$ cat src/rtl/issue_ctrl_pkg.sv
// rtl/issue_ctrl_pkg.sv - shared widths, opcodes and state encodings for the issue stage
`ifndef ISSUE_CTRL_DEFINES
`define ISSUE_CTRL_DEFINES
`define instWidth 32
`define addrWidth 32
`define emptyInst 32'hFFFF_FFFF
`endif

package issue_ctrl_pkg;

    localparam int INST_WIDTH = `instWidth;
    localparam int ADDR_WIDTH = `addrWidth;

    // PC presented when there is no valid head, so the decoder emits emptyOp
    localparam logic [ADDR_WIDTH-1:0] EMPTY_INST = `emptyInst;

    localparam logic [6:0] OPC_LOAD  = 7'b0000011;
    localparam logic [6:0] OPC_STORE = 7'b0100011;
    localparam logic [6:0] OPC_JALR  = 7'b1100111;

    typedef enum logic [1:0] {
        IC_RUN   = 2'd0,
        IC_HOLD  = 2'd1,
        IC_FLUSH = 2'd2
    } ic_state_e;

    function automatic logic is_load_store(input logic [6:0] opc);
        return (opc == OPC_LOAD) || (opc == OPC_STORE);
    endfunction

endpackage

$ cat src/rtl/issue_ctrl_fifo.sv
// rtl/issue_ctrl_fifo.sv - instruction/PC FIFO with wrap-around pointers and a full/empty count
module inst_fifo
    import issue_ctrl_pkg::*;
#(
    parameter int DEPTH = 4,
    parameter int PTR_W = 2
) (
    input  logic                  clk_in,
    input  logic                  rst_in,
    input  logic                  push_in,
    input  logic                  pop_in,
    input  logic                  clear_in,
    input  logic [INST_WIDTH-1:0] inst_in,
    input  logic [ADDR_WIDTH-1:0] pc_in,
    output logic [INST_WIDTH-1:0] head_inst_out,
    output logic [ADDR_WIDTH-1:0] head_pc_out,
    output logic                  full_out,
    output logic                  empty_out
);

    localparam logic [PTR_W:0] FULL_CNT = (PTR_W+1)'(DEPTH);

    logic [INST_WIDTH-1:0] inst_q [DEPTH];
    logic [INST_WIDTH-1:0] inst_d [DEPTH];
    logic [ADDR_WIDTH-1:0] pc_q   [DEPTH];
    logic [ADDR_WIDTH-1:0] pc_d   [DEPTH];
    logic [PTR_W-1:0]      head_q, head_d;
    logic [PTR_W-1:0]      tail_q, tail_d;
    logic [PTR_W:0]        count_q, count_d;
    logic                  push_ok, pop_ok;

    // Full is taken from the registered count only, so a same-cycle pop never frees a slot
    assign full_out  = (count_q == FULL_CNT);
    assign empty_out = (count_q == '0);
    assign push_ok   = push_in && !full_out;
    assign pop_ok    = pop_in && !empty_out;

    assign head_inst_out = inst_q[head_q];
    assign head_pc_out   = pc_q[head_q];

    always_comb begin
        inst_d  = inst_q;
        pc_d    = pc_q;
        head_d  = head_q;
        tail_d  = tail_q;
        count_d = count_q;
        if (clear_in) begin
            head_d  = '0;
            tail_d  = '0;
            count_d = '0;
        end else begin
            if (push_ok) begin
                inst_d[tail_q] = inst_in;
                pc_d[tail_q]   = pc_in;
                tail_d         = tail_q + PTR_W'(1);
            end
            if (pop_ok) begin
                head_d = head_q + PTR_W'(1);
            end
            count_d = count_q + (PTR_W+1)'(push_ok) - (PTR_W+1)'(pop_ok);
        end
    end

    always_ff @(posedge clk_in) begin
        if (rst_in) begin
            for (int i = 0; i < DEPTH; i++) begin
                inst_q[i] <= '0;
                pc_q[i]   <= '0;
            end
            head_q  <= '0;
            tail_q  <= '0;
            count_q <= '0;
        end else begin
            inst_q  <= inst_d;
            pc_q    <= pc_d;
            head_q  <= head_d;
            tail_q  <= tail_d;
            count_q <= count_d;
        end
    end

endmodule

$ cat src/rtl/issue_ctrl.sv
// rtl/issue_ctrl.sv - presents the buffered fetch head to the decoder and sequences JALR hold and rollback flush
module issue_ctrl
    import issue_ctrl_pkg::*;
#(
    parameter int DEPTH = 4,
    parameter int PTR_W = 2
) (
    input  logic                  clk_in,
    input  logic                  rst_in,
    input  logic                  rdy_in,
    input  logic                  push_in,
    input  logic [INST_WIDTH-1:0] inst_in,
    input  logic [ADDR_WIDTH-1:0] pc_in,
    output logic                  queue_full_out,
    output logic [INST_WIDTH-1:0] inst_to_dec,
    output logic [ADDR_WIDTH-1:0] pc_to_dec,
    output logic                  if_ls_to_dec,
    input  logic                  station_idle_in,
    output logic                  issued_out,
    output logic                  hold_out,
    input  logic                  redirect_in,
    input  logic                  rollback_in
);

    ic_state_e             state_q, state_d;
    logic                  hold_q;
    logic                  fifo_full, fifo_empty;
    logic [INST_WIDTH-1:0] head_inst;
    logic [ADDR_WIDTH-1:0] head_pc;
    logic                  head_valid, head_is_jalr;
    logic                  push_req, clear_req;

    assign head_valid   = !fifo_empty && (state_q == IC_RUN) && !rollback_in;
    assign issued_out   = rdy_in && head_valid && station_idle_in;
    assign head_is_jalr = (head_inst[6:0] == OPC_JALR);

    // Rollback discards the same-cycle push; FLUSH drops pushes because the clear wins anyway
    assign push_req  = rdy_in && push_in && !rollback_in && (state_q != IC_FLUSH);
    assign clear_req = rdy_in && (rollback_in || (state_q == IC_FLUSH));

    inst_fifo #(
        .DEPTH (DEPTH),
        .PTR_W (PTR_W)
    ) u_fifo (
        .clk_in        (clk_in),
        .rst_in        (rst_in),
        .push_in       (push_req),
        .pop_in        (issued_out),
        .clear_in      (clear_req),
        .inst_in       (inst_in),
        .pc_in         (pc_in),
        .head_inst_out (head_inst),
        .head_pc_out   (head_pc),
        .full_out      (fifo_full),
        .empty_out     (fifo_empty)
    );

    assign queue_full_out = fifo_full;
    assign inst_to_dec    = head_valid ? head_inst : '0;
    assign pc_to_dec      = head_valid ? head_pc : EMPTY_INST;
    assign if_ls_to_dec   = head_valid && is_load_store(head_inst[6:0]);
    assign hold_out       = hold_q;

    always_comb begin
        state_d = state_q;
        if (rdy_in) begin
            if (rollback_in) begin
                state_d = IC_RUN;
            end else begin
                case (state_q)
                    IC_RUN:   if (issued_out && head_is_jalr) state_d = IC_HOLD;
                    IC_HOLD:  if (redirect_in) state_d = IC_FLUSH;
                    IC_FLUSH: state_d = IC_RUN;
                    default:  state_d = IC_RUN;
                endcase
            end
        end
    end

    always_ff @(posedge clk_in) begin
        if (rst_in) begin
            state_q <= IC_RUN;
            hold_q  <= 1'b0;
        end else begin
            state_q <= state_d;
            hold_q  <= (state_d != IC_RUN);
        end
    end

endmodule

$ cat config.mk
export PLATFORM = asap7
export DESIGN_NAME = issue_ctrl
export DESIGN_NICKNAME = d
export VERILOG_FILES = /design/src/rtl/issue_ctrl_pkg.sv /design/src/rtl/issue_ctrl_fifo.sv /design/src/rtl/issue_ctrl.sv
export SDC_FILE = /design/constraint.sdc
export NUM_CORES = 1
export LEC_CHECK = 0
export ABC_AREA = 1
export BUFFER_PORTS_ARGS = -buffer_cell BUFx3_ASAP7_75t_R
export CORE_ASPECT_RATIO = 0.5
export CORE_MARGIN = 2
export CORE_UTILIZATION = 51
export CORNER = WC
export DETAILED_ROUTE_END_ITERATION = 8
export PLACE_DENSITY = 0.72
export SYNTH_ARGS = -nofsm -noshare
export SYNTH_HDL_FRONTEND = slang
export SYNTH_SLANG_ARGS = --single-unit
export TNS_END_PERCENT = 100
$ cat constraint.sdc
# times in ps, capacitances in fF
create_clock -name clk_in -period 640 [get_ports clk_in]
set_input_delay 128 -clock clk_in [delete_from_list [all_inputs] [get_ports clk_in]]
set_output_delay 128 -clock clk_in [all_outputs]
set_load 1 [all_outputs]
Word level (Yosys, flattened, before mapping)
Index checks and enable logic that the tools add are counted.
{"block": "word_totals", "regBits": 266, "output_inout_bits": 68}
{"block": "classes", "n_addsub": 4, "n_lt_le_gt_ge": 3, "eq_ne": 7, "muxes": 17, "bitwise": 3, "n_reduce_logical": 23}
{"op": "128-bit bitwise mux", "count": 2}
{"op": "32-bit 2-to-1 mux", "count": 7}
{"op": "32-bit binary-select mux with 2-bit select", "count": 2}
{"op": "32-bit demux with 2-bit select", "count": 1}
{"op": "1-bit logical AND", "count": 13}
{"op": "2-bit 2-to-1 mux", "count": 4}
{"op": "7-bit by 2-bit equality test with 1-bit output (second input constant)", "count": 1}
{"op": "7-bit by 6-bit equality test with 1-bit output (second input constant)", "count": 1}
{"op": "7-bit equality test (second input constant)", "count": 1}
{"op": "3-bit >= comparator (second input constant)", "count": 2}
{"op": "2-bit NOT with 3-bit output", "count": 2}
{"op": "2-bit by 1-bit adder with 2-bit output (second input constant)", "count": 2}
{"op": "2-bit one-hot mux with 2 select lines", "count": 1}
{"op": "3-bit by 1-bit adder with 3-bit output", "count": 1}
{"op": "3-bit equality test (second input constant)", "count": 1}
{"op": "1-bit zero test", "count": 3}
{"op": "3-bit zero test", "count": 1}
{"op": "3-bit by 1-bit less-than comparator with 1-bit output (second input constant)", "count": 1}
{"op": "3-bit by 1-bit subtractor with 3-bit output", "count": 1}
{"op": "2-bit by 1-bit equality test with 1-bit output (second input constant)", "count": 1}
{"op": "2-bit equality test (second input constant)", "count": 1}
{"op": "2-bit zero test", "count": 1}
{"op": "1-bit logical OR", "count": 2}
{"op": "2-bit inequality test (second input constant)", "count": 1}
{"op": "other kinds (4)", "count": 4}

Longest topological paths before layout
Gate-level depths: netlist of run 1.
{"block": "logic_depth", "depth_word": 12, "ltp_mapped": 11, "ltp_nobuf": 9}

Modules after synthesis
From an unflattened synthesis of run 1, not the netlist that was laid out.
{"block": "unflattened", "hier_cells": 1955, "area_unflattened_um2": 251.024}
{"mod": "inst_fifo", "n_inst": 1, "cells_per_inst": 1844, "area_each_um2": 238.514}
{"mod": "issue_ctrl", "n_inst": 1, "cells_per_inst": 111, "area_each_um2": 12.510}

Least setup slack after synthesis of run 1
Ideal clock, no wire load.
{"block": "synth_path", "path_kind": "flip-flop to output port", "startpoint": "register u_fifo.head_q[1]", "endpoint": "output pc_to_dec[2]", "arrival_time_ps": 348.2, "required_ps": 512.0, "slack_ps": 163.8, "path_stages_with_launch": 7, "path_cell_list": "DFFHQNx1 -> BUFx2 -> INVx2 -> BUFx3 -> BUFx2 -> OA211x2 -> OR3x1"}
{"block": "synth_between", "elab_chain_len": 5}
{"item": "start, declared", "line": "issue_ctrl_fifo.sv:27", "text": "logic [PTR_W-1:0] head_q, head_d;"}
{"item": "start signal, assigned", "line": "issue_ctrl_fifo.sv:70", "text": "head_q <= '0;"}
{"item": "start signal, assigned", "line": "issue_ctrl_fifo.sv:76", "text": "head_q <= head_d;"}
{"item": "2-bit NOT with 3-bit output (not written as such)", "line": "issue_ctrl_fifo.sv:39", "text": "assign head_pc_out = pc_q[head_q];"}
{"item": "32-bit binary-select mux with 2-bit select", "line": "issue_ctrl_fifo.sv:39"}
{"item": "32-bit 2-to-1 mux (not written as such) (2 in a row)", "line": "issue_ctrl_fifo.sv:39"}
{"item": "32-bit 2-to-1 mux", "line": "issue_ctrl.sv:60", "text": "assign pc_to_dec = head_valid ? head_pc : EMPTY_INST;"}
{"item": "end, declared", "line": "issue_ctrl.sv:16", "text": "output logic [ADDR_WIDTH-1:0] pc_to_dec,"}
Every way passes these cells. The select of a mux whose other input is x is not followed.

Worst setup path after layout of run 1
{"block": "layout_path", "startpoint": "register u_fifo.head_q[0]", "endpoint": "output pc_to_dec[3]"}
Same word-level chain as after synthesis.

==> metrics, run 1 <==
ant diodes 0; yosys warns 1; logic gate share of total power 9.4%; Slew Viols, Final 0; Clock Latency Late Sink 118 ps; antenna viol nets, final 0; Hold Violations, Final 0; post-synthesis compound-gate area fraction 40.1%; H-tree levels 1; Vias/cell 8.63; WL/cell 2.71 um; simple-gate share of the synthesized area 13.8%; synthesis-stage register bit count 266; RSZ-0062 raised after global routing true; run status completed; pwr dens 3420 nW/um^2; clock power share 38.7%; crit-path max FO 27; final core utilization 55.8%; setup tns final 0 ps; FF+latch area 77.7 sq um; TritonCTS clock tree built; synth unique cells 25; multi-input logic area 113 sq um; worst-margin pin slew 260 ps; Area growth syn-to-layout 7.07%; CP required 512 ps; CTS root buffer BUFx8; max incr delay on CP 141 ps; post-synthesis adder-cell area fraction 0.0976%; total track usage 9.44%; drt drc 0; max-cap viol count 0; synthesized cell area 209 sq um; DP Wirelength 2820 um; Setup-failing EPs final 0; crit end category output pin; first-pass GRT wire length 7640 um; GP Congestion 0.536; internal power 0.582 mW; Hold WS 49.6 ps; die area 598 sq um; # clock sinks 266; Initial DRC Count 348; Die Ht 18.3 um; worst setup path class flop to output pin; core area 401 sq um; P_leak 3210 nW; Avg Cell Area, Syn 0.123 sq um; Sw Share 23.5%; WL final 5000 um; vias 15900; I/O Pins 139; row cnt 52; crit path cell chain INVx8 -> BUFx12f -> NAND2x1 -> OA211x2 -> OR3x1 -> BUFx3; Syn Inst Count 1696; Fin Clk Skew 10.1 ps; Reg clk slew, reported paths 24 ps; sequential share of power 51.9%; arrival time worst endpoint 497 ps; cts bufs inserted 15; clock buffer depth 3; post-synthesis async set-or-reset flop share 0%; TritonRoute pass-1 iters 4; post-synthesis sequential area ratio 37.1%; GRT Residual Overflow 0; vias in the first global route 14700; share of layout cells above drive strength 1 20.7%; Critical-path top delay cell DFFHQNx3; worst ir drop on vdd 1920 uV; largest family of logic cells by synthesized area compound AO/OA/AOI/OAI gates; largest net degree at the start of global routing 115; xor-xnor portion of the synthesized cell area 0.153%; min-delay worst type primary input to flop; fill count 2066; min cycle time layout 625 ps; f_max 1600 MHz; die span in x 32.6 um; period utilization 97.7%; Port Buf Inserts 138; Psw 0.180 mW; Post-Syn Nets 1768; Initial Util 52.1%; top_reg_cell synth DFFHQNx1; nets@finish 1775; startpoint type of the worst setup path flop; Slew HR 18.7%
power by group through the flow:
| stage | registers (mW) | clock network [mW] | logic, mW |
|---|---|---|---|
| 6_report | 0.397 | 0.296 | 0.0716 |
| 5_1_grt | 0.397 | 0.308 | 0.0747 |
| 4_1_cts | 0.398 | 0.297 | 0.0712 |
| 3_5_place_dp | 0.411 | 0 | 0.0709 |
| 3_3_place_gp | 0.411 | 0 | 0.0702 |
| 2_1_floorplan | 0.410 | 0 | 0.0532 |
repair_timing:
| item | 4_1_cts | 5_1_grt |
|---|---|---|
| cloned | 0 | 5 |
| gates resized for setup | 20 | 11 |
| setup endpoints to repair | 52 | 51 |
| hold buffers | 0 | 0 |
| setup buffers | 2 | 3 |
sequential cells by signal, summed over array words and instances (netlist names):
signal	flops
hold_out	1
u_fifo.head_q	2
u_fifo.inst_q	128
u_fifo.pc_q	128
u_fifo.count_q	3
u_fifo.tail_q	2
state_q	2
cells in the mapped netlist (2+ instances only):
| cell type | instances | area share (%) |
|---|---|---|
| NAND3x1 | 2 | 0.15 |
| INVx2 | 3 | 0.084 |
| AOI21x1 | 286 | 16 |
| NOR2x1 | 41 | 1.7 |
| OA21x2 | 121 | 5.9 |
| AND2x2 | 9 | 0.38 |
| AND3x1 | 5 | 0.21 |
| INVx1 | 82 | 1.7 |
| OR3x1 | 258 | 11 |
| OA211x2 | 4 | 0.22 |
| OAI22x1 | 5 | 0.35 |
| NAND2x1 | 9 | 0.38 |
| BUFx3 | 29 | 1.2 |
| OAI21x1 | 45 | 2.5 |
| DFFHQNx1 | 266 | 37 |
| BUFx2 | 162 | 5.6 |
| AO21x1 | 361 | 15 |
area by class of cell:
type / count / share of cell area, %
Timing Repair Buffer: 180 / 8.24
Multi-Input combinational cell: 1153 / 50.6
Timing Repair inverter: 2 / 0.0782
Inverter: 85 / 1.82
Tap cell: 131 / 1.71
Sequential cell: 266 / 34.7
Clock inverter: 2 / 0.0782
Clock buffer: 23 / 2.78
worst max-delay path, delay by kind of cell, from the launching register on:
kind | cells | cell delay [ps]
flip-flops | 1 | 141
AND/OR/NAND/NOR | 2 | 61
buffers and inverters | 3 | 122
AO/OA/AOI/OAI | 1 | 53
worst paths after layout:
check | startpoint | endpoint | slack, ps | cells past startpoint
worst min-delay path | rst_in | hold_out | 50 | 2
worst max register to register | u_fifo.count_q[1] | u_fifo.pc_q[24] | 136 | 8
worst max-delay path | u_fifo.head_q[0] | pc_to_dec[3] | 15 | 6
worst min register to register | u_fifo.pc_q[53] | u_fifo.pc_q[53] | 97 | 2
kinds of logic (layout without fill, tap and decap cells):
kind of cell / Yosys count / after routing
AO/OA/AOI/OAI: 823 / 823
AND/OR/NAND/NOR: 327 / 327
buffers and inverters: 277 / 292
flip-flops: 266 / 266
XOR/XNOR: 2 / 2
adder cells (fa/ha/maj): 1 / 1
layout by cell type (no fill, tap or decap), types with 2 or more instances in the layout:
cell      instances
AO21x1          361
AOI21x1         286
DFFHQNx1        263
OR3x1           258
BUFx3           143
OA21x2          121
INVx1            79
OAI21x1          45
NOR2x1           41
BUFx16f          15
BUFx6f           13
BUFx2            10
NAND2x1           9
AND2x2            9
BUFx5             6
AND3x1            5
OAI22x1           5
BUFx4f            5
BUFx24            5
OA211x2           4
INVx4             4
BUFx8             3
DFFHQNx3          3
NAND3x1           2
INVx8             2
INVx5             2
BUFx12f           2
routing by layer:
metal  track usage (%)  up-vias  routed length (um)
M7                   0        -                   0
M6                   0        0                   0
M5                1.44        0                 130
M4                1.81      143                 483
M3                21.1     1017                2630
M2                20.9     8809                1750
M1                   -     5931                   -
through the flow:
stage	instances	cell area [sq um]	setup WS (ps)	total power, mW
detailed placement	1807	215	79.7	0.482
floorplan	1696	209	164	0.464
CTS	1834	222	-4.38	0.766
global route	1842	224	-0.452	0.780
finish	1842	224	14.5	0.765
global placement	1807	215	85.7	0.481
(Power assumes the default switching activity.)
==> run 2: changes to the inputs <==
--- a/config.mk
+++ b/config.mk
@@ -8,3 +8,3 @@
 export ABC_AREA = 1
-export BUFFER_PORTS_ARGS = -buffer_cell BUFx3_ASAP7_75t_R
+export BUFFER_PORTS_ARGS = -buffer_cell BUFx2_ASAP7_75t_R
 export CORE_ASPECT_RATIO = 0.5
==> constraint.sdc (replaced) <==
# times in ps, capacitances in fF
create_clock -name clk_in -period 640 [get_ports clk_in]
set_input_delay 192 -clock clk_in [delete_from_list [all_inputs] [get_ports clk_in]]
set_output_delay 192 -clock clk_in [all_outputs]
set_load 1 [all_outputs]
==> run 2 against run 1 <==
The run now ends with setup timing unresolved. Final area up 2.4%. Clock-buffer cell count rose by 1. Via count up 1.1%. Non-clock buffer count is 51 higher. Worst hold slack gained 47 ps. Fmax shrank 8.2%. Combinational power barely moved. Clock skew decreased by 0.53 ps. Global-route usage is 0.24 points higher. Sequential share of layout area is 0.82 points lower. Final cell count up 2.9%.
==> metrics, run 2 (same netlist as run 1, synthesis figures left out) <==
vias 16100 (+1.1%); first-pass GRT wire length 7760 um (+1.6%); Initial DRC Count 375 (+7.8%); antenna viol nets, final 0 (unchanged); startpoint type of the worst setup path flop; WL/cell 2.65 um (-2.4%); DP Wirelength 3010 um (+6.6%); Initial Util 52.1% (unchanged); H-tree levels 1 (unchanged); pwr dens 3250 nW/um^2 (-5.0%); worst-margin pin slew 266 ps (+5.86 ps); GRT Residual Overflow 0 (unchanged); fill count 2022 (-2.1%); Reg clk slew, reported paths 25 ps (about the same); die area 598 sq um (unchanged); Fin Clk Skew 9.58 ps (-0.528 ps); share of layout cells above drive strength 1 23.1% (+2.4 points); failing checks setup timing; RSZ-0062 raised after global routing true; drt drc 0 (unchanged); I/O Pins 139 (unchanged); Clock Latency Late Sink 117 ps (about the same); reg2reg end u_fifo.pc_q[33]; Port Buf Inserts 138 (unchanged); Vias/cell 8.49 (-1.7%); ant diodes 0 (unchanged); run status complete, but fails checks; CP required 448 ps (-64 ps); FF+latch area 77.7 sq um (unchanged); TritonRoute pass-1 iters 6 (+2); CTS root buffer BUFx8; largest net degree at the start of global routing 106 (-7.8%); WL final 5020 um (+0.40%); Slew Viols, Final 0 (unchanged); GRT busiest layer M2; multi-input logic area 113 sq um (unchanged); die span in x 32.6 um (unchanged); crit-path max FO 7 (-74%); GRT M4 Usage 1.68% (-0.13 points); Worst R2R Start u_fifo.count_q[1]; Worst Hold Launch u_fifo.inst_q[22]; commonest non-fill, non-tap cell in the layout AO21x1; min-delay worst type flop to flop; core area 401 sq um (unchanged); f_max 1470 MHz (-8.2%); arrival time worst endpoint 489 ps (-9 ps); Die Ht 18.3 um (unchanged); clock buffer depth 3 (unchanged); biggest regs u_fifo.inst_q (128), u_fifo.pc_q (128), u_fifo.count_q (3); min cycle time layout 681 ps (+55.5 ps); crit path cell chain BUFx6f -> INVx8 -> OAI21x1 -> NOR2x1 -> NOR2x1 -> INVx1 -> AND5x1 -> BUFx3; GP Congestion 0.549 (+2.4%); worst setup margin -41.0 ps (-55.5 ps); M3 Use GR 21.1% (unchanged); Slew HR 16.9% (-1.8 points); crit end category output pin; Worst R2R Path Depth 7 (-1); vias in the first global route 14700 (+0.034%); Setup-failing EPs final 63 (+63); cts bufs inserted 15 (unchanged); final core utilization 57.2% (+1.3 points); pre-CTS setup slack -3.05 ps (-82.8 ps); row cnt 52 (unchanged); max-cap viol count 0 (unchanged); CP most frequent cell NOR2x1; nets@finish 1828 (+3.0%); Hold Violations, Final 0 (unchanged); hold endpoint u_fifo.inst_q[22]; period utilization 106% (+8.7 points); commonest cells after routing, fill and taps aside AO21x1 (361), AOI21x1 (286), DFFHQNx1 (263); max incr delay on CP 129 ps (-12 ps); P_leak 3410 nW (+6.3%); worst ir drop on vdd 1860 uV (-3.3%); TritonCTS clock tree built; Critical-path top delay cell DFFHQNx3; Area growth syn-to-layout 9.65%; M2 GRT Util 22.1% (+1.2 points); total track usage 9.68% (+0.24 points); # clock sinks 266 (unchanged); worst setup path class flop to output pin; hold-critical path depth 2 (unchanged); r2r setup slk 146 ps (+10 ps)
[run 2: cell types whose count changed in the layout (fill, tap and decap cells not counted), sizes merged]
cell     previous run  this run
CKINVDC             0         1
BUF               203       255
[run 2: routing by layer]
metal  vias up  wire (um)
M7           -          0
M6           0          0
M5           0        139
M4         143        484
M3        1059       2620
M2        8843       1770
M1        6037          -
[run 2: final cells by class]
class                      instances  share of cell area [%]
clock buffer                      24                    2.49
clock inverter                     1                  0.0318
inverter                          85                    1.78
multi-input combinational       1153                    49.4
sequential                       266                    33.9
tap                              131                    1.67
timing repair buffer             231                    10.5
timing repair inverter             4                   0.293
[run 2: worst max-delay path: cells and delay by family, from the launching register on]
| family | cells | cell delay [ps] |
|---|---|---|
| compound gates | 1 | 20 |
| flops | 1 | 129 |
| buf+inv | 4 | 110 |
| simple gates | 3 | 111 |
[run 2: worst max path at each step]
stage / from / endpoint / slack (ps) / cells after the start
after global placement: rollback_in / inst_to_dec[17] / 2 / 7
after global routing: u_fifo.head_q[1] / if_ls_to_dec / -57 / 7
after CTS: u_fifo.head_q[0] / pc_to_dec[1] / -44 / 7
final: u_fifo.head_q[0] / if_ls_to_dec / -41 / 8
after floorplan: rollback_in / pc_to_dec[3] / 49 / 5
after detailed placement: rollback_in / inst_to_dec[20] / -3 / 7
[run 2: through the flow]
| step | hold slack [ps] | power, mW | TNS (ps) | std cells | instance area (sq um) |
|---|---|---|---|---|---|
| final | 96.6 | 0.745 | -1166 | 1895 | 229 |
| after floorplan | 93.6 | 0.464 | 0 | 1696 | 209 |
| after global placement | 95.4 | 0.478 | 0 | 1824 | 214 |
| after global routing | 98.6 | 0.761 | -2098 | 1895 | 229 |
| after detailed placement | 96.2 | 0.478 | -24.7 | 1824 | 214 |
| after CTS | 96.6 | 0.744 | -1233 | 1884 | 227 |
[run 2: what timing repair did]
action | 4_1_cts | 5_1_grt
pin swaps | 13 | 10
hold buffers | 0 | 0
setup buffers | 25 | 8
gates cloned | 10 | 3
endpoints found under the setup margin | 65 | 65
gates resized for setup | 102 | 45
[run 2: power breakdown]
group | switching (mW) | internal (mW) | total, mW
sequential | 0.00240 | 0.394 | 0.397
clock | 0.133 | 0.143 | 0.276
combinational | 0.0429 | 0.0258 | 0.0713
==> run 3: changes to the inputs <==
- CORE_UTILIZATION: 51 -> 40
- PLACE_DENSITY: 0.72 -> default
- PLACE_DENSITY_LB_ADDON: default -> 0.1
==> run 3 against run 2 <==
The run still ends with setup timing unresolved. Final area increased by 2.8%. First-iteration DRC count increased by 0.53%. Core utilization decreased by 11 points. Die area increased by 23%. Non-clock buffer count increased by 29. Wire length increased by 14%. Power increased by 3.2%. Largest cell class unchanged. Largest power group unchanged. Highest routed layer unchanged.
==> metrics, run 3 (same netlist as run 1, synthesis figures left out) <==
Die Ht 20.2 um (+10%); worst-margin pin slew 282 ps (+16.1 ps); startpoint type of the worst setup path flop; clock buffer depth 3 (unchanged); core area 514 sq um (+28%); Slew HR 11.9% (-5.0 points); FF+latch area 77.7 sq um (unchanged); final instance area 236 sq um (+2.8%); multi-input logic area 113 sq um (+0.15%); GRT Residual Overflow 0 (unchanged); # clock sinks 266 (unchanged); fill count 2650 (+31%); logic gate share of total power 9.6% (about the same); min cycle time layout 682 ps (+1.09 ps); P_leak 3640 nW (+6.6%); fin cells 1942 (+2.5%); vias in the first global route 15200 (+3.3%); f_max 1470 MHz (-0.16%); drt drc 0 (unchanged); post-placement cell count 1847 (+1.3%); worst ir drop on vdd 1610 uV (-13%); antenna viol nets, final 0 (unchanged); row cnt 59 (+13%); I/O Pins 139 (unchanged); cts bufs inserted 16 (+1); TritonCTS clock tree built; nets@finish 1856 (+1.5%); Slew Viols, Final 0 (unchanged); Port Buf Inserts 138 (unchanged); crit end category output pin; worst setup path class flop to output pin; vias 16400 (+1.7%); area post-placement 216 sq um (+0.64%); Hold WS 96.3 ps (-0.325 ps); Vias/cell 8.42 (-0.79%); Setup-failing EPs final 65 (+3.2%); max-cap viol count 0 (unchanged); Area growth syn-to-layout 12.7%; RSZ-0062 raised after global routing true; final core utilization 45.9% (-11 points); die span in x 36.3 um (+11%); share of layout cells above drive strength 1 24.5% (+1.4 points); Psw 0.188 mW (+5.4%); commonest non-fill, non-tap cell in the layout AO21x1; TritonRoute pass-1 iters 4 (-2); WL/cell 2.93 um (+11%); worst setup margin -42.1 ps (-1.09 ps); GP Congestion 0.540 (-1.7%); arrival time worst endpoint 490 ps (about the same); pwr dens 3260 nW/um^2 (+0.42%); Initial DRC Count 377 (+0.53%); largest net degree at the start of global routing 106 (unchanged); internal power 0.578 mW (+2.5%); Sw Share 24.4% (+0.50 points); total track usage 8.90% (-0.77 points); first-pass GRT wire length 8500 um (+9.5%); period utilization 107% (+0.17 points); Fin Clk Skew 10.4 ps (+0.789 ps); sequential share of power 51.7% (-1.6 points); Reg clk slew, reported paths 29 ps (+4 ps); CTS root buffer BUFx8; DP Wirelength 3230 um (+7.4%); failing checks setup timing; clock power share 38.7% (+1.6 points); run status complete, but fails checks; Initial Util 40.7% (-11 points); crit-path max FO 6 (-1); die area 733 sq um (+23%); H-tree levels 1 (unchanged); CP required 448 ps (about the same); Clock Latency Late Sink 122 ps (+4 ps); commonest cells after routing, fill and taps aside AO21x1 (361), AOI21x1 (286), DFFHQNx1 (263); ant diodes 0 (unchanged); biggest regs u_fifo.inst_q (128), u_fifo.pc_q (128), u_fifo.count_q (3); total power 0.769 mW (+3.2%); min-delay worst type flop to flop; Hold Violations, Final 0 (unchanged); WL final 5700 um (+14%)
run 3: cell count changes in the layout (fill, tap and decap cells not counted), moves of 2 or more:
cell     before  now
INVx8         3    1
BUFx2       113  107
BUFx3        61   80
BUFx4f        9    6
BUFx16f      14   16
BUFx6f       28   32
BUFx12f      15   31
INVx5         1    3
run 3: path summary, 6_finish.rpt:
path,end,slack (ps),depth (start not counted),startpoint
max,if_ls_to_dec,-42,8,u_fifo.head_q[1]
min,u_fifo.inst_q[10],96,2,u_fifo.inst_q[10]
max reg2reg,u_fifo.inst_q[14],113,4,u_fifo.tail_q[1]
min reg2reg,u_fifo.inst_q[10],96,2,u_fifo.inst_q[10]
run 3: final cells by class:
| type | count | share of cell area [%] |
|---|---|---|
| inverters | 85 | 1.76 |
| well taps | 148 | 1.83 |
| multi-input cells | 1153 | 48.1 |
| repair buffers | 260 | 12.5 |
| clock inverters | 3 | 0.118 |
| flip-flops and latches | 266 | 32.9 |
| repair inverters | 2 | 0.0742 |
| clock buffers | 25 | 2.60 |
run 3: metrics by stage:
| stage | setup TNS [ps] | setup slack, ps |
|---|---|---|
| after floorplan | 0 | 48.5 |
| after global placement | 0 | 10.6 |
| after detailed placement | 0 | 8.61 |
| after CTS | -1661 | -44.1 |
| after global routing | -2855 | -63.4 |
| final | -1673 | -42.1 |
run 3: repair_timing:
item	in CTS	in global routing
setup buffers	45	9
setup endpoints to repair	66	65
hold buffers	0	0
resized for setup	183	36
gates cloned	15	4
pin swaps	44	25
run 3: worst max-delay path: stages, from the launching register on:
cell and delay (ps):
DFFHQNx3 113, BUFx12f 44, BUFx16f 37, OAI21x1 21
NOR2x1 20, NOR2x1 35, NOR2x1 28, AND5x1 36
BUFx3 28
run 3: layer usage:
layer / up-vias / track usage, % / routed length [um]
M7: - / 0 / 0
M6: 0 / 0 / 0
M5: 0 / 1.39 / 159
M4: 159 / 1.62 / 461
M3: 950 / 19.1 / 2860
M2: 9146 / 20.8 / 2220
M1: 6095 / - / -
run 3: power by group through the flow:
stage               sequential [mW]  combinational (mW)  clock (mW)
finish                        0.397              0.0739       0.298
global route                  0.397              0.0776       0.312
CTS                           0.398              0.0738       0.301
detailed placement            0.411              0.0696           0
global placement              0.411              0.0692           0
floorplan                     0.410              0.0532           0
